**src/rtl/rnn_param_loader.sv**
```systemverilog
// ----------------------------------------------------------------------------
// rnn_param_loader
//
// Streams RNN weights and per-inference inputs into a memory-mapped
// accelerator, kicks off an inference, polls its status register, reads the
// Q16 result back and presents it on a valid/ready output.
//
// Ports
//   clk, rst_n          clock, asynchronous active-low reset
//   load_w              pulse in IDLE: begin a 345-word weight load
//   s_valid/s_ready     input word handshake (s_data, Q16)
//   m_valid/m_ready     result handshake (m_data, Q16)
//   busy                high whenever the controller is not IDLE
//   w_loaded            a complete weight set has been written
//   err                 sticky: status polling timed out
//   bus_write/bus_read  accelerator strobes, at most one per cycle
//   bus_addr/bus_wdata  accelerator register address / write data
//   bus_rdata           accelerator read data, valid the cycle after bus_read
// ----------------------------------------------------------------------------
module rnn_param_loader #(
    parameter int MAX_POLLS = 1024
) (
    input  logic        clk,
    input  logic        rst_n,
    input  logic        load_w,
    input  logic        s_valid,
    output logic        s_ready,
    input  logic [15:0] s_data,
    output logic        m_valid,
    input  logic        m_ready,
    output logic [15:0] m_data,
    output logic        busy,
    output logic        w_loaded,
    output logic        err,
    output logic        bus_write,
    output logic        bus_read,
    output logic [31:0] bus_addr,
    output logic [31:0] bus_wdata,
    input  logic [31:0] bus_rdata
);

    localparam int                PCNT_W     = $clog2(MAX_POLLS + 1);
    localparam logic [PCNT_W-1:0] POLL_LIMIT = PCNT_W'(MAX_POLLS);
    localparam logic [8:0]        W_LAST     = 9'd344;
    localparam logic [8:0]        I_LAST     = 9'd3;

    typedef enum logic [3:0] {
        IDLE, W_LOAD, I_LOAD, START, POLL_RD, POLL_WAIT,
        RES_RD, RES_WAIT, RELEASE, OUT
    } state_t;

    state_t             r_state, w_state;
    logic [8:0]         r_cnt, w_cnt;
    logic [PCNT_W-1:0]  r_poll, w_poll;
    logic [PCNT_W-1:0]  w_poll_inc;
    logic               r_w_loaded, w_w_loaded;
    logic               r_err, w_err;
    logic               r_bus_write, w_bus_write;
    logic               r_bus_read, w_bus_read;
    logic [31:0]        r_bus_addr, w_bus_addr;
    logic [31:0]        r_bus_wdata, w_bus_wdata;
    logic [15:0]        r_m_data, w_m_data;
    logic               w_accept;
    logic               w_unused_rdata;

    // Register address for weight word n (matrix W, matrix U, bias, FC weights, FC bias)
    function automatic logic [31:0] wload_addr(input logic [8:0] n);
        if (n < 9'd64)       return 32'd2;
        else if (n < 9'd320) return 32'd3;
        else if (n < 9'd328) return 32'd4;
        else if (n < 9'd344) return 32'd5;
        else                 return 32'd6;
    endfunction

    // Upper half of the write word: {row, col} selectors for weight word n.
    // The low 8 bits of n suffice because every region offset is taken mod 256.
    function automatic logic [15:0] wload_sel(input logic [8:0] n);
        logic [7:0] m;
        if (n < 9'd64) begin
            return {4'd0, n[7:4], 4'd0, n[3:0]};
        end else if (n < 9'd320) begin
            m = n[7:0] - 8'd64;
            return {4'd0, m[7:4], 4'd0, m[3:0]};
        end else if (n < 9'd328) begin
            m = n[7:0] - 8'd64;
            return {8'd0, m};
        end else if (n < 9'd344) begin
            m = n[7:0] - 8'd72;
            return {8'd0, m};
        end else begin
            return 16'd0;
        end
    endfunction

    assign s_ready        = (r_state == W_LOAD) || (r_state == I_LOAD);
    assign w_accept       = s_valid && s_ready;
    assign w_poll_inc     = r_poll + 1'b1;
    assign w_unused_rdata = ^bus_rdata[31:16];

    // Bus strobes are registered: the values chosen here appear on the bus
    // in the cycle after the decision, i.e. one cycle after word acceptance.
    always_comb begin
        w_state     = r_state;
        w_cnt       = r_cnt;
        w_poll      = r_poll;
        w_w_loaded  = r_w_loaded;
        w_err       = r_err;
        w_bus_write = 1'b0;
        w_bus_read  = 1'b0;
        w_bus_addr  = 32'd0;
        w_bus_wdata = 32'd0;
        w_m_data    = r_m_data;

        case (r_state)
            IDLE: begin
                if (load_w) begin
                    w_state    = W_LOAD;
                    w_err      = 1'b0;
                    w_w_loaded = 1'b0;
                    w_cnt      = 9'd0;
                end else if (r_w_loaded && s_valid) begin
                    w_state = I_LOAD;
                    w_cnt   = 9'd0;
                end
            end
            W_LOAD: begin
                if (w_accept) begin
                    w_bus_write = 1'b1;
                    w_bus_addr  = wload_addr(r_cnt);
                    w_bus_wdata = {wload_sel(r_cnt), s_data};
                    if (r_cnt == W_LAST) begin
                        w_w_loaded = 1'b1;
                        w_cnt      = 9'd0;
                        w_state    = IDLE;
                    end else begin
                        w_cnt = r_cnt + 9'd1;
                    end
                end
            end
            I_LOAD: begin
                if (w_accept) begin
                    w_bus_write = 1'b1;
                    w_bus_addr  = 32'd1;
                    w_bus_wdata = {8'd0, 6'd0, r_cnt[1:0], s_data};
                    if (r_cnt == I_LAST) begin
                        w_cnt   = 9'd0;
                        w_state = START;
                    end else begin
                        w_cnt = r_cnt + 9'd1;
                    end
                end
            end
            START: begin
                // First cycle: the last input write is on the bus, queue the
                // start write. Second cycle: start write is on the bus, queue the poll.
                if (r_bus_write && (r_bus_addr == 32'd0)) begin
                    w_bus_read = 1'b1;
                    w_poll     = '0;
                    w_state    = POLL_RD;
                end else begin
                    w_bus_write = 1'b1;
                end
            end
            POLL_RD: begin
                w_state = POLL_WAIT;
            end
            POLL_WAIT: begin
                if (bus_rdata[1:0] == 2'b11) begin
                    w_bus_read = 1'b1;
                    w_bus_addr = 32'd7;
                    w_state    = RES_RD;
                end else if (w_poll_inc == POLL_LIMIT) begin
                    w_poll  = w_poll_inc;
                    w_err   = 1'b1;
                    w_state = IDLE;
                end else begin
                    w_poll     = w_poll_inc;
                    w_bus_read = 1'b1;
                    w_state    = POLL_RD;
                end
            end
            RES_RD: begin
                w_state = RES_WAIT;
            end
            RES_WAIT: begin
                w_m_data    = bus_rdata[15:0];
                w_bus_write = 1'b1;
                w_state     = RELEASE;
            end
            RELEASE: begin
                w_state = OUT;
            end
            OUT: begin
                if (m_ready) w_state = IDLE;
            end
            default: begin
                w_state = IDLE;
            end
        endcase
    end

    always_ff @(posedge clk or negedge rst_n) begin
        if (!rst_n) begin
            r_state     <= IDLE;
            r_cnt       <= 9'd0;
            r_poll      <= '0;
            r_w_loaded  <= 1'b0;
            r_err       <= 1'b0;
            r_bus_write <= 1'b0;
            r_bus_read  <= 1'b0;
            r_bus_addr  <= 32'd0;
            r_bus_wdata <= 32'd0;
            r_m_data    <= 16'd0;
        end else begin
            r_state     <= w_state;
            r_cnt       <= w_cnt;
            r_poll      <= w_poll;
            r_w_loaded  <= w_w_loaded;
            r_err       <= w_err;
            r_bus_write <= w_bus_write;
            r_bus_read  <= w_bus_read;
            r_bus_addr  <= w_bus_addr;
            r_bus_wdata <= w_bus_wdata;
            r_m_data    <= w_m_data;
        end
    end

    assign m_valid   = (r_state == OUT);
    assign busy      = (r_state != IDLE);
    assign m_data    = r_m_data;
    assign w_loaded  = r_w_loaded;
    assign err       = r_err;
    assign bus_write = r_bus_write;
    assign bus_read  = r_bus_read;
    assign bus_addr  = r_bus_addr;
    assign bus_wdata = r_bus_wdata;

endmodule

```
**config.mk**
```make
export PLATFORM = ihp-sg13g2
export DESIGN_NAME = rnn_param_loader
export DESIGN_NICKNAME = d
export VERILOG_FILES = /design/src/rtl/rnn_param_loader.sv
export SDC_FILE = /design/constraint.sdc
export NUM_CORES = 1
export LEC_CHECK = 0
export ABC_AREA = 1
export BUFFER_PORTS_ARGS = -buffer_cell sg13g2_buf_2
export CORE_ASPECT_RATIO = 0.75
export CORE_UTILIZATION = 25
export CTS_CLUSTER_DIAMETER = 100
export CTS_CLUSTER_SIZE = 6
export DETAILED_ROUTE_END_ITERATION = 12
export PLACE_DENSITY = 0.56
export SLEW_MARGIN = 30
export SYNTH_ARGS = -nofsm -noshare
export SYNTH_HDL_FRONTEND = slang
export SYNTH_SLANG_ARGS = --single-unit
```
**constraint.sdc**
```tcl
create_clock -name clk -period 1.4 [get_ports clk]
set_input_delay 0.07 -clock clk [delete_from_list [all_inputs] [get_ports clk]]
set_output_delay 0.07 -clock clk [all_outputs]
set_load 0.1 [all_outputs]
```
**ihp-sg13g2_excerpts/config.mk**
```make
# From ihp-sg13g2/config.mk (excerpt)
# The design's config.mk overrides what is set with ?=.
export DONT_USE_CELLS += \
sg13g2_lgcp_1 \
sg13g2_sighold \
sg13g2_slgcp_1 \
sg13g2_dfrbp_2
export CORE_MARGIN ?= 17.5
export PLACE_DENSITY ?= 0.65
export MIN_ROUTING_LAYER    ?= Metal2
export MAX_ROUTING_LAYER    ?= Metal5
```
**ihp-sg13g2_excerpts/tech.lef**
```lef
# From ihp-sg13g2/lef/sg13g2_tech.lef (excerpt)
LAYER Metal2
  TYPE ROUTING ;
  DIRECTION VERTICAL ;
  PITCH 0.48 ;
  WIDTH 0.20 ;
END Metal2
LAYER Metal3
  TYPE ROUTING ;
  DIRECTION HORIZONTAL ;
  PITCH 0.42 ;
  WIDTH 0.20 ;
END Metal3
LAYER Metal4
  TYPE ROUTING ;
  DIRECTION VERTICAL ;
  PITCH 0.48 ;
  WIDTH 0.20 ;
END Metal4
LAYER Metal5
  TYPE ROUTING ;
  DIRECTION HORIZONTAL ;
  PITCH 0.42 ;
  WIDTH 0.20 ;
END Metal5
# From ihp-sg13g2/lef/sg13g2_stdcell.lef (excerpt)
SITE CoreSite
  CLASS CORE ;
  SIZE 0.48 BY 3.78 ;
END CoreSite
```
**ihp-sg13g2_excerpts/setRC.tcl**
```tcl
# From ihp-sg13g2/setRC.tcl (excerpt)
# Resistance in kohm and capacitance in pF, per um of wire. Final timing uses extracted values instead.
set_layer_rc -layer Metal2 -resistance 2.53519E-03 -capacitance 1.69121E-04
set_layer_rc -layer Metal3 -resistance 1.54329E-03 -capacitance 1.82832E-04
set_layer_rc -layer Metal4 -resistance 6.31424E-04 -capacitance 1.66454E-04
set_layer_rc -layer Metal5 -resistance 6.84051E-04 -capacitance 8.57431E-05
set_wire_rc -signal -resistance 2.07259E-03 -capacitance 1.73072E-04
set_wire_rc -clock -resistance 2.48603E-03 -capacitance 1.44812E-04
```
**ihp-sg13g2_excerpts/cells.lib**
```liberty
/* An excerpt, not the whole library; the values are those that the flow read. Cells: for some kinds
   of gate, the type with the most total area after synthesis of run 1. Some cells of the worst
   setup path after synthesis of run 1 are included. Some of that path's arcs have their delay
   table, in full. The other tables are samples, cut to their first index points. Everything else is
   left out. */
/* ihp-sg13g2/lib/sg13g2_stdcell_typ_1p20V_25C.lib */
library (sg13g2_stdcell_typ_1p20V_25C) {
  delay_model : table_lookup;
  capacitive_load_unit (1,pf);
  leakage_power_unit : "1pW";
  time_unit : "1ns";
  voltage_unit : "1V";
  input_threshold_pct_fall : 50;
  input_threshold_pct_rise : 50;
  nom_temperature : 25;
  nom_voltage : 1.2;
  output_threshold_pct_fall : 50;
  output_threshold_pct_rise : 50;
  slew_lower_threshold_pct_fall : 20;
  slew_lower_threshold_pct_rise : 20;
  slew_upper_threshold_pct_fall : 80;
  slew_upper_threshold_pct_rise : 80;
  operating_conditions (sg13g2_stdcell_typ_1p20V_25C) {
    process : 1;
    temperature : 25;
    voltage : 1.2;
  }
  power_lut_template (POWER_7x7ds1) {
    variable_1 : input_transition_time;
    variable_2 : total_output_net_capacitance;
  }
  lu_table_template (TIMING_DELAY_7x7ds1) {
    variable_1 : input_net_transition;
    variable_2 : total_output_net_capacitance;
  }
  power_lut_template (passive_POWER_7x1ds1) {
    variable_1 : input_transition_time;
  }
  cell (sg13g2_dfrbpq_1) {
    area : 48.9888;
    cell_leakage_power : 510.516;
    pin (Q) {
      direction : "output";
      function : "IQ";
      timing () {
        related_pin : "CLK";
        timing_sense : non_unate;
        timing_type : rising_edge;
        cell_rise (TIMING_DELAY_7x7ds1) {
          index_1 ("0.0186, 0.0966, 0.174, 0.3294, 0.6408, 1.263, 2.5074");
          index_2 ("0.001, 0.0234, 0.039, 0.0648, 0.108, 0.18, 0.3");
          values ( \
            "0.156312, 0.221556, 0.264872, 0.336742, 0.456284, 0.655461, 0.98727", \
            "0.193883, 0.259702, 0.303134, 0.374646, 0.494267, 0.693571, 1.02603", \
            "0.219552, 0.28525, 0.328671, 0.400172, 0.519756, 0.718981, 1.05283", \
            "0.258003, 0.323679, 0.367198, 0.438686, 0.558207, 0.75734, 1.0894", \
            "0.313349, 0.378983, 0.422406, 0.494019, 0.613563, 0.812697, 1.14462", \
            "0.389671, 0.455303, 0.498808, 0.570266, 0.689911, 0.889149, 1.22102", \
            "0.492522, 0.55849, 0.601935, 0.673454, 0.793027, 0.992345, 1.32417" \
          );
        }
      }
    }
    pin (CLK) {
      direction : "input";
      capacitance : 0.00276968;
      internal_power () {
        rise_power (passive_POWER_7x1ds1) {
          index_1 ("0.0186, 0.0966, 0.174");
          values ( \
            "0.0110468, 0.0106605, 0.0106869" \
          );
        }
      }
    }
    pin (D) {
      direction : "input";
      capacitance : 0.00141962;
    }
    pin (RESET_B) {
      direction : "input";
      capacitance : 0.00508666;
    }
    ff (IQ,IQN) {
      clear : "RESET_B'";
      clocked_on : "CLK";
      next_state : "D";
    }
  }
  cell (sg13g2_inv_4) {
    area : 10.8864;
    pin (Y) {
      direction : "output";
      function : "!(A)";
      timing () {
        related_pin : "A";
        timing_sense : negative_unate;
        timing_type : combinational;
        cell_fall (TIMING_DELAY_7x7ds1) {
          index_1 ("0.0186, 0.0966, 0.174, 0.3294, 0.6408, 1.263, 2.5074");
          index_2 ("0.001, 0.0936, 0.156, 0.2592, 0.432, 0.72, 1.2");
          values ( \
            "0.0162646, 0.0721143, 0.106943, 0.164463, 0.260761, 0.421334, 0.688736", \
            "0.0319803, 0.117677, 0.155566, 0.214491, 0.310953, 0.471342, 0.73874", \
            "0.0399339, 0.151627, 0.196367, 0.260684, 0.359729, 0.520436, 0.787565", \
            "0.0498548, 0.202455, 0.260076, 0.338028, 0.4494, 0.616963, 0.884761", \
            "0.0632911, 0.277363, 0.355427, 0.458509, 0.59727, 0.791468, 1.07765", \
            "0.0809626, 0.381209, 0.492814, 0.63427, 0.822692, 1.06998, 1.41155", \
            "0.10351, 0.516585, 0.67809, 0.883321, 1.14304, 1.48649, 1.93155" \
          );
        }
      }
    }
    pin (A) {
      direction : "input";
      capacitance : 0.0112211;
    }
  }
  cell (sg13g2_mux2_1) {
    area : 18.144;
    cell_leakage_power : 246.339;
    pin (X) {
      direction : "output";
      function : "(!S*A0)+(S*A1)";
    }
    pin (A0) {
      direction : "input";
      capacitance : 0.00278055;
    }
    pin (A1) {
      direction : "input";
      capacitance : 0.00288461;
    }
    pin (S) {
      direction : "input";
      capacitance : 0.00505031;
    }
  }
  cell (sg13g2_nand2_1) {
    area : 7.2576;
    cell_leakage_power : 81.2456;
    pin (Y) {
      direction : "output";
      function : "!(A*B)";
      internal_power () {
        related_pin : "B";
        rise_power (POWER_7x7ds1) {
          index_1 ("0.0186, 0.0966");
          index_2 ("0.001, 0.0234");
          values ( \
            "0.00191815, 0.00206323", \
            "0.00176814, 0.00192937" \
          );
        }
      }
    }
    pin (A) {
      direction : "input";
      capacitance : 0.00288593;
    }
    pin (B) {
      direction : "input";
      capacitance : 0.00297812;
    }
  }
  cell (sg13g2_nor4_1) {
    area : 10.8864;
    pin (Y) {
      direction : "output";
      function : "!(A+B+C+D)";
      timing () {
        related_pin : "C";
        timing_sense : negative_unate;
        timing_type : combinational;
        cell_rise (TIMING_DELAY_7x7ds1) {
          index_1 ("0.0186, 0.0966, 0.174, 0.3294, 0.6408, 1.263, 2.5074");
          index_2 ("0.001, 0.0234, 0.039, 0.0648, 0.108, 0.18, 0.3");
          values ( \
            "0.0976314, 0.364548, 0.54786, 0.850522, 1.35733, 2.20188, 3.60953", \
            "0.121566, 0.390387, 0.574334, 0.877756, 1.38513, 2.22972, 3.63807", \
            "0.138547, 0.414868, 0.598958, 0.902999, 1.41077, 2.25563, 3.66303", \
            "0.163263, 0.464243, 0.65016, 0.954189, 1.46602, 2.3075, 3.71508", \
            "0.196513, 0.553397, 0.750414, 1.06015, 1.56927, 2.41505, 3.82401", \
            "0.248166, 0.692321, 0.918785, 1.25439, 1.78005, 2.62844, 4.03674", \
            "0.331906, 0.897811, 1.17703, 1.5711, 2.1554, 3.04668, 4.46944" \
          );
        }
      }
    }
    pin (A) {
      direction : "input";
      capacitance : 0.00298675;
    }
    pin (B) {
      direction : "input";
      capacitance : 0.003003;
    }
    pin (C) {
      direction : "input";
      capacitance : 0.00297233;
    }
    pin (D) {
      direction : "input";
      capacitance : 0.00283259;
    }
  }
}
```
The excerpt's cells in the synthesized netlist of run 1
- cells by type (library cell ; number ; total area (µm²)):
    dfrbpq_1 ; 71 ; 3478.2
    nand2_1 ; 55 ; 399.2
    mux2_1 ; 16 ; 290.3
    inv_4 ; 2 ; 21.8
    nor4_1 ; 1 ; 10.9
    other types (24) ; 239 ; 1988.6
    total ; 384 ; 6188.9

Worst setup path after synthesis of run 1, arc by arc
No wires, ideal clock.
- path kind: reg-to-output
- clock arrival at the launching flip-flop: 0.0000 ns
- arcs (library cell ; timing arc ; edges ; slew at the input (ns) ; load capacitance (pF) ; cell delay (ns)):
    dfrbpq_1 ; CLK to Q ; rise to rise ; 0.0000 ; 0.0268 ; 0.2218
    inv_4 ; A to Y ; rise to fall ; 0.1166 ; 0.0139 ; 0.0469
    nor4_1 ; C to Y ; fall to rise ; 0.0326 ; 0.1000 ; 1.2684
- arrival time: 1.5372 ns
- data required time: 1.3300 ns
- path slack: -0.2072 ns

==> run summary, run 1 <==
PD cells: 1120 mW/mm^2
Worst-path clk slew: 0.03 ns
Warnings from Yosys: 1
Max-fanout violation count: 1
Minimum clock period: 1.24 ns
Crit share post-route: 0.885
Die H: 171 um
Clk Latency, worst-skew pair: 0.30 ns
Maxcap violations: 0
Crit Path Max Fanout: 8
Root Buffer: buf_8
Post-synthesis average cell area: 16.1 um^2
Ports: 140
DP HPWL: 10.8 mm
R2R cell count: 10
Run status: finished, violations left
H-Tree Depth: 4
First DRT Iteration DRCs: 138
Worst Hold Class: in -> reg
WP data required: 1.57 ns
TNS Setup: 0 ns
Vias per inst: 5.24
First-pass GRT wire length: 21.1 mm
Mapped Cells: 384
IO buf count: 86
Area Overhead vs Synth: 36.9%
Num CTS Buffers: 17
Seq. cell area: 0.00348 mm^2
Core Rows: 35
Finished Core Util: 0.354
Commonest cells post-synth: dfrbpq_1, nand2_1, inv_1, buf_1, nor2_1
Via Count: 2859
Leak pwr: 1.03 uW
CTS tree: done
WL final: 13.7 mm
Pin count of the biggest net entering global routing: 17
WS Path Type: reg -> reg
N_diodes: 0
Total global-route track usage: 0.0509
Seq/Total Area, Yosys: 0.562
Nets: 592
Number of synthesized register bits: 71
DRC: 0
Main flop type after synthesis: dfrbpq_1
Synth Cell Area: 0.00619 mm^2
Worst slew margin: 0.856
Final Hold Fails: 0
Multi-input gate area: 0.00211 mm^2
Final std cells w/o fill: 546
Share of cells above drive strength 1: 0.249
Count leader, synth: dfrbpq_1
Worst VDD drop: 15.6 mV
Grt total ovfl: 0
Routed Antenna Nets: 0
Final setup fails: 0
1st-pass router iterations: 4
Vias in the first global route: 3181
Fillers: 1521
Avg WL per Cell: 25.0 um
CP Capture Type: flip-flop
RSZ-0062 raised after global routing: false
Starting Density: 0.259
Sink Count: 71
Skew final: 0.0150 ns
Initial antenna violation count: 0
Core box area: 0.0239 mm^2
Die area: 0.0371 mm^2
Clock Tree Buf Depth: 2
Die width: 217 um
Placed instance count: 486
Worst EP arrival: 1.41 ns
Slew @ Worst Pin: 0.362 ns
Max Freq: 0.808 GHz
Final Max Tran Viols: 0
Post-synth top area share: 0.562
Tap cells: 0
Min-Delay Path Depth: 4
CP startpoint kind: flip-flop
Post-synthesis cell type with the largest combined area: dfrbpq_1
Violations in the final reports: max-fanout violations
Final Instance Area: 0.00847 mm^2
Largest cells by area after synthesis: dfrbpq_1, nand2_1, mux2_1
Routability-driven placement congestion ratio: 0.546
Netlist cell types: 29
Instance area at placement: 0.00712 mm^2
-- path summary, 6_finish.rpt --
kind	slack, ns	startpoint	to
max in group asynchronous	0.53	rst_n	r_cnt[2]
min in group asynchronous	0.38	rst_n	r_cnt[4]
setup reg to reg	0.16	r_state[3]	r_cnt[0]
setup / recovery	0.16	r_state[3]	r_cnt[0]
hold / removal	0.07	load_w	r_state[1]
hold reg to reg	0.29	r_cnt[5]	r_cnt[5]
-- cell usage in the layout (no fill, tap or decap), types with 2 or more instances in the layout --
cell           count
a21oi_1           14
nor2_1            35
inv_4              2
nor3_1             8
mux2_1            16
and2_1             2
buf_1             15
tielo             37
nor2b_1           18
nand2_2            2
buf_8              3
buf_16            16
inv_2              5
nor3_2             2
nand2_1           55
buf_2             89
nand4_1            4
nor2_2            12
a21oi_2            3
nand2b_1           4
dlygate4sd3_1     34
xnor2_1            3
nand3_1           21
and3_1             2
inv_1             50
dfrbpq_1          71
o21ai_1           19
-- metrics by stage --
stage | worst slack, ns | total power [uW] | hold slack (ns)
finish | 0.162 | 9460 | 0.0653
global route | 0.0107 | 9850 | 0.0846
CTS | 0.147 | 9540 | 0.0587
detailed placement | 0.181 | 6990 | 0.225
global placement | 0.192 | 6980 | 0.223
floorplan | 0.140 | 6320 | 0.160
-- final cells by class --
type	instances	share of cell area
inverter	48	0.0332
clock inverter	9	0.00578
timing repair buffer	141	0.181
multi-input combinational	223	0.249
sequential	71	0.411
clock buffer	17	0.0885
tie	37	0.0317
-- report_power, final --
part	total [uW]	switching [uW]	internal (uW)
clock network	2440	714	1730
registers	3650	177	3470
logic	3370	2600	775
-- registers in the layout, summed over array words and instances (netlist names) --
register,flops
r_poll,11
r_cnt,9
r_state,4
bus_addr,3
bus_write,1
err,1
m_data,16
bus_wdata,24
w_loaded,1
bus_read,1
-- layer usage --
layer	global-route usage	vias to the layer above	routed length [um]
Metal5	0	-	0
Metal4	0	0	119
Metal3	0.0908	24	6680
Metal2	0.115	1303	6860
Metal1	-	1532	-
-- timing repair --
action	4_1_cts	5_1_grt
hold endpoints to repair	38	0
hold buffers	34	0
setup buffers	0	0
resized for setup	0	0
setup endpoints to repair	0	0
-- cell families (layout without fill, tap and decap cells) --
kind of cell              after synthesis  in the layout  share of synthesized area
and+or+nand+nor                       167            167                      0.227
buffers and inverters                  89            215                     0.0979
DFF                                    71             71                      0.562
AOI/OAI and AO/OA                      37             37                     0.0575
muxes                                  16             16                     0.0469
xor gates and xnor gates                3              3                    0.00704
other                                   1             37                    0.00117
-- critical path, cell delays in order (launching register included) --
cell	delay, ns
dfrbpq_1	0.24
inv_2	0.07
nand2_1	0.09
nor2_1	0.14
nand3_1	0.10
o21ai_1	0.08
nor2_2	0.13
buf_4	0.12
inv_2	0.05
nand2_1	0.06
nand2_1	0.04
Power figures use the tool's default switching activity.
==> run 2, diff against run 1 <==
--- a/config.mk
+++ b/config.mk
@@ -9,6 +9,7 @@
 export BUFFER_PORTS_ARGS = -buffer_cell sg13g2_buf_2
 export CORE_ASPECT_RATIO = 0.75
 export CORE_UTILIZATION = 25
+export CTS_BUF_LIST = sg13g2_buf_2
 export CTS_CLUSTER_DIAMETER = 100
 export CTS_CLUSTER_SIZE = 6
 export DETAILED_ROUTE_END_ITERATION = 12
==> run 2 against run 1 <==
  * The run still ends with max-fanout violations unresolved
  * Via count increased by 0.35%
  * Design area shrank 6.8%
  * Setup slack worse by 0.012 ns
  * Sequential share of layout area grew 3.0 points
  * Cell count rose by 0.18%
  * Sequential power about the same
  * Highest routed layer unchanged
==> run summary, run 2 (synthesis results as in run 1) <==
Worst VDD drop: 11.9 mV (was 15.6 mV)
H-Tree Depth: 4 (unchanged)
Hold Path Sink: bus_wdata[24] (was r_state[1])
FF-to-FF setup slack: 0.15 ns (was 0.16 ns)
First-pass GRT wire length: 21.1 mm (about the same)
Worst slack at placement: 0.181 ns (unchanged)
Hold WS: 0.0924 ns (was 0.0653 ns)
CTS tree: done (unchanged)
Tap cells: 0 (unchanged)
Seq. cell area: 0.00348 mm^2 (unchanged)
Leak pwr: 1.04 uW (was 1.03 uW)
Avg WL per Cell: 25.2 um (was 25.0 um)
Clk Latency, worst-skew pair: 0.33 ns (was 0.30 ns)
Slew @ Worst Pin: 0.362 ns (about the same)
WL final: 13.8 mm (was 13.7 mm)
CP startpoint kind: flip-flop (unchanged)
WS Path Type: reg -> reg (unchanged)
Max FFs per register: 24 (unchanged)
Ports: 140 (unchanged)
Commonest non-fill, non-tap cells in the layout: buf_2, dfrbpq_1, nand2_1, inv_1, tielo (unchanged)
Reg2Reg Capture Point: r_cnt[0] (unchanged)
Max-fanout violation count: 1 (unchanged)
Worst-path clk slew: 0.07 ns (was 0.03 ns)
Total global-route track usage: 0.0505 (was 0.0509)
Pwr Total: 7740 uW (was 9460 uW)
Worst Hold Class: in -> reg (unchanged)
IO buf count: 86 (unchanged)
Core box area: 0.0239 mm^2 (unchanged)
Grt total ovfl: 0 (unchanged)
Fillers: 1564 (was 1521)
PD cells: 980 mW/mm^2 (was 1120 mW/mm^2)
Die area: 0.0371 mm^2 (unchanged)
CP max stage cell: dfrbpq_1 (unchanged)
Instance area at placement: 0.00712 mm^2 (unchanged)
Pin count of the biggest net entering global routing: 17 (unchanged)
1st-pass router iterations: 4 (unchanged)
Via Count: 2869 (was 2859)
Routed Antenna Nets: 0 (unchanged)
Hold_sp: s_valid (was load_w)
Violations in the final reports: max-fanout violations (unchanged)
Starting Density: 0.259 (unchanged)
Die width: 217 um (unchanged)
Max incr delay on CP: 0.29 ns (was 0.24 ns)
Routability-driven placement congestion ratio: 0.546 (unchanged)
Clock Tree Buf Depth: 2 (unchanged)
Most common cell after layout, fill and taps aside: buf_2 (unchanged)
Vias in the first global route: 3180 (was 3181)
Minimum clock period: 1.25 ns (was 1.24 ns)
Crit share post-route: 0.893 (was 0.885)
Worst Setup Slack, final: 0.150 ns (was 0.162 ns)
R2R cell count: 10 (unchanged)
Worst EP arrival: 1.46 ns (was 1.41 ns)
Final Instance Area: 0.00790 mm^2 (was 0.00847 mm^2)
Final Max Tran Viols: 0 (unchanged)
Crit Path Max Fanout: 8 (unchanged)
CP Capture Type: flip-flop (unchanged)
Crit-path cells: inv_4 > nor2_2 > and2_1 > inv_2 > o21ai_1 > nor2_2 > buf_4 > inv_2 > nand2_1 > nand2_1 (was inv_2 > nand2_1 > nor2_1 > nand3_1 > o21ai_1 > nor2_2 > buf_4 > inv_2 > nand2_1 > nand2_1)
Initial antenna violation count: 0 (unchanged)
Sink Count: 71 (unchanged)
# Post-CTS Setup Buffers: 0 (unchanged)
Maxcap violations: 0 (unchanged)
RSZ-0062 raised after global routing: false (unchanged)
DP HPWL: 10.8 mm (unchanged)
Nets: 593 (was 592)
Share of cells above drive strength 1: 0.249 (about the same)
Final setup fails: 0 (unchanged)
Root Buffer: buf_2 (was buf_8)
DRC: 0 (unchanged)
Max Freq: 0.800 GHz (was 0.808 GHz)
RR Startpoint: r_state[0] (was r_state[3])
Area Overhead vs Synth: 27.6% (was 36.9%)
Vias per inst: 5.24 (about the same)
Final Hold Fails: 0 (unchanged)
Skew final: 0.0105 ns (was 0.0150 ns)
Multi-input gate area: 0.00211 mm^2 (unchanged)
Worst slew margin: 0.856 (about the same)
Die H: 171 um (unchanged)
Num CTS Buffers: 17 (unchanged)
Run status: finished, violations left (unchanged)
TNS Setup: 0 ns (unchanged)
WP data required: 1.61 ns (was 1.57 ns)
Core Rows: 35 (unchanged)
Min-Delay Path Depth: 4 (unchanged)
N_diodes: 0 (unchanged)
First DRT Iteration DRCs: 113 (was 138)
==> run 2: cell count changes in the layout (fill, tap and decap cells not counted) <==
| cell | delta |
|---|---|
| dlygate4sd3_1 | +1 |
| buf_8 | -1 |
| buf_16 | -16 |
| buf_4 | +1 |
| buf_2 | +16 |
==> run 2: how the worst max path moves through the flow <==
stage               startpoint    endpoint  slack (ns)  cells past startpoint
floorplan            bus_write   r_poll[7]        0.14                      8
finish              r_state[0]    r_cnt[0]        0.15                     10
CTS                 r_state[0]     s_ready        0.11                      4
detailed placement  r_state[0]  m_data[13]        0.18                      4
global route        r_state[3]        busy        0.01                      5
global placement    r_state[0]    r_cnt[2]        0.19                      8
==> run 2: layout make-up <==
class,instances,share of cell area
timing repair buffer,142,0.197
clock inverter,9,0.00620
multi-input combinational,223,0.267
inverter,48,0.0356
tie,37,0.0340
clock buffer,17,0.0195
sequential,71,0.440
==> run 2: report_power, final <==
group,total [uW],internal [uW],switching (uW)
sequential,3620,3440,180
clock,728,255,471
combinational,3390,787,2600
total,7740,4480,3250
==> run 2: critical path: cells and delay by family, from the launching register on <==
kind            cells  cell delay, ns
compound gates      1            0.13
buf+inv             4            0.29
flops               1            0.29
simple gates        5            0.42
==> run 2: timing repair <==
item | CTS | global route
hold buffers | 35 | 0
resized for setup | 0 | 1
endpoints found under the setup margin | 0 | 1
endpoints found under the hold margin | 40 | 0
==> run 2: through the flow <==
stage               utilization  instances
global placement          0.297        486
detailed placement        0.297        486
finish                    0.330        547
global route              0.330        547
CTS                       0.330        547
floorplan                     -        420
==> run 2: per-layer routing <==
metal   up-vias  GRT usage  routed length [um]
Metal5        -          0                   0
Metal4        0          0                 134
Metal3       18     0.0913                6740
Metal2     1328      0.113                6890
Metal1     1523          -                   -
==> run 3, diff against run 2 <==
--- a/config.mk
+++ b/config.mk
@@ -10,10 +10,8 @@
 export CORE_ASPECT_RATIO = 0.75
 export CORE_UTILIZATION = 25
 export CTS_BUF_LIST = sg13g2_buf_2
-export CTS_CLUSTER_DIAMETER = 100
 export CTS_CLUSTER_SIZE = 6
 export DETAILED_ROUTE_END_ITERATION = 12
-export PLACE_DENSITY = 0.56
 export SLEW_MARGIN = 30
 export SYNTH_ARGS = -nofsm -noshare
 export SYNTH_HDL_FRONTEND = slang
==> run 3 against run 2 <==
  * The flow still finishes with violations (max-fanout violations)
  * Non-clock buffer count is 4 higher
  * Flip-flop and latch count stayed put
  * Wire length is 0.69% lower
  * Count of clock-buffer cells in the layout stayed put
  * Setup slack worse by 0.030 ns
  * Cell count is 0.73% higher
  * Sequential power hardly changed
  * Critical path type unchanged
  * Highest routed layer is now Metal5
==> run summary, run 3 (synthesis results as in run 1) <==
Run status: finished, violations left (unchanged)
Violations in the final reports: max-fanout violations (unchanged)
RSZ-0062 raised after global routing: false (unchanged)
Grt total ovfl: 0 (unchanged)
Max incr delay on CP: 0.25 ns (was 0.29 ns)
DRC: 0 (unchanged)
Avg WL per Cell: 24.8 um (was 25.2 um)
Worst EP arrival: 1.51 ns (was 1.46 ns)
Metal3 WL: 6.63 mm (was 6.74 mm)
Final Hold Fails: 0 (unchanged)
Maxcap violations: 0 (unchanged)
Starting Density: 0.259 (unchanged)
Pint: 4450 uW (was 4480 uW)
Total global-route track usage: 0.0509 (was 0.0505)
Minimum clock period: 1.28 ns (was 1.25 ns)
Crit share post-route: 0.914 (was 0.893)
Worst Hold Class: in -> reg (unchanged)
Metal4 wire length: 194 um (was 134 um)
Pin count of the biggest net entering global routing: 17 (unchanged)
Hold Path Sink: bus_wdata[17] (was bus_wdata[24])
WS Path Type: reg -> reg (unchanged)
FF-to-FF setup slack: 0.12 ns (was 0.15 ns)
Metal2 wire length: 6.83 mm (was 6.89 mm)
CP startpoint kind: flip-flop (unchanged)
Worst-path clk slew: 0.07 ns (about the same)
Core Rows: 35 (unchanged)
Initial antenna violation count: 0 (unchanged)
Routed Antenna Nets: 0 (unchanged)
TNS Setup: 0 ns (unchanged)
RR Startpoint: r_state[3] (was r_state[0])
Worst path bufs/invs: 2 (was 4)
Most common cell after layout, fill and taps aside: buf_2 (unchanged)
Crit-path cells: inv_2 > nand2_1 > nor2_1 > nand3_1 > o21ai_1 > nor2_2 > buf_1 > nand3_1 > nand2_1 (was inv_4 > nor2_2 > and2_1 > inv_2 > o21ai_1 > nor2_2 > buf_4 > inv_2 > nand2_1 > nand2_1)
Final Max Tran Viols: 0 (unchanged)
Die area: 0.0371 mm^2 (unchanged)
WP data required: 1.63 ns (was 1.61 ns)
Area Overhead vs Synth: 27.4% (was 27.6%)
Delay-heaviest family, CP: simple AND/OR/NAND/NOR gates (unchanged)
Via Count: 2859 (was 2869)
Ports: 140 (unchanged)
CP max stage cell: dfrbpq_1 (unchanged)
DP HPWL: 10.7 mm (was 10.8 mm)
Sw Pwr: 3240 uW (was 3250 uW)
Die H: 171 um (unchanged)
Worst VDD drop: 10.6 mV (was 11.9 mV)
Die width: 217 um (unchanged)
Tap cells: 0 (unchanged)
Root Buffer: buf_2 (unchanged)
Reg2Reg Capture Point: r_cnt[6] (was r_cnt[0])
Clock Tree Buf Depth: 2 (unchanged)
R2R cell count: 9 (was 10)
Final setup fails: 0 (unchanged)
Vias in the first global route: 3145 (was 3180)
Min-Delay Path Depth: 5 (was 4)
Core box area: 0.0239 mm^2 (unchanged)
IO buf count: 86 (unchanged)
Share of cells above drive strength 1: 0.245 (was 0.249)
Hold_sp: s_valid (unchanged)
First DRT Iteration DRCs: 158 (was 113)
CTS tree: done (unchanged)
Routability-driven placement congestion ratio: 0.573 (was 0.546)
Pwr Total: 7690 uW (was 7740 uW)
PD cells: 975 mW/mm^2 (was 980 mW/mm^2)
Leak pwr: 1.04 uW (about the same)
Slew @ Worst Pin: 0.251 ns (was 0.362 ns)
1st-pass router iterations: 4 (unchanged)
Sw frac: 0.421 (about the same)
Sink Count: 71 (unchanged)
Skew final: 0.0120 ns (was 0.0105 ns)
Clk Latency, worst-skew pair: 0.34 ns (was 0.33 ns)
WL final: 13.7 mm (was 13.8 mm)
Max-fanout violation count: 1 (unchanged)
N_diodes: 0 (unchanged)
First-pass GRT wire length: 20.9 mm (was 21.1 mm)
Num CTS Buffers: 17 (unchanged)
Combinational share of power: 0.436 (was 0.438)
Max Freq: 0.781 GHz (was 0.800 GHz)
CP Capture Type: flip-flop (unchanged)
Nets: 597 (was 593)
Max FFs per register: 24 (unchanged)
Vias per inst: 5.19 (was 5.24)
H-Tree Depth: 4 (unchanged)
Clock network fraction of total power: 0.093 (was 0.094)
Crit Path Max Fanout: 8 (unchanged)
Commonest non-fill, non-tap cells in the layout: buf_2, dfrbpq_1, nand2_1, inv_1, tielo (unchanged)
Seq pwr share: 0.471 (was 0.468)
Worst slew margin: 0.900 (was 0.856)
run 3: repair_timing:
action                                  CTS  global route
gates resized for setup                   0             1
hold buffers                             35             0
endpoints found under the setup margin    0             1
setup buffers                             0             0
hold endpoints to repair                 36             0
run 3: power groups by stage:
stage | sequential (uW) | combinational (uW) | clock (uW)
after floorplan | 5040 | 1270 | 0
after global placement | 3660 | 3280 | 0
after detailed placement | 3670 | 3300 | 0
after CTS | 3620 | 3360 | 755
after global routing | 3650 | 3560 | 849
final | 3620 | 3350 | 717
run 3: worst max-delay path by stage:
stage | start | endpoint | slack (ns) | cells after the start
after floorplan | bus_write | r_poll[7] | 0.14 | 8
final | r_state[3] | r_cnt[6] | 0.12 | 9
after global routing | r_state[1] | busy | 0.003 | 5
after CTS | r_state[1] | busy | 0.13 | 5
after detailed placement | r_state[0] | r_cnt[6] | 0.17 | 9
after global placement | r_state[0] | m_data[11] | 0.18 | 4
run 3: area by class of cell:
cell class,instances,area (um^2)
multi-input combinational,223,2120
sequential,71,3480
clock buffer,17,154
fill,1573,16100
inverter,48,281
timing repair buffer,146,1540
clock inverter,9,49.0
tie,37,269
run 3: worst reg2reg max path, stage by stage, from the launching register on:
cell and delay, ns:
dfrbpq_1 0.25, inv_2 0.06, nand2_1 0.09, nor2_1 0.15, nand3_1 0.11, o21ai_1 0.11, nor2_2 0.15, buf_1 0.14
nand3_1 0.07, nand2_1 0.05
run 3: layer usage:
layer	vias to the layer above	global-route usage	share of wire
Metal5	-	0	0.00073
Metal4	2	0.000245	0.014
Metal3	43	0.0898	0.49
Metal2	1287	0.117	0.50
Metal1	1527	-	-
run 3: through the flow:
stage          instances  hold slack, ns  utilization  setup slack (ns)  cell area, um^2
6_report             551          0.0837        0.329             0.120             7890
5_1_grt              551          0.0458        0.329           0.00289             7890
4_1_cts              551          0.0676        0.329             0.132             7880
3_5_place_dp         490           0.225        0.297             0.165             7110
3_3_place_gp         490           0.223        0.297             0.177             7110
2_1_floorplan        420           0.160            -             0.140             6460
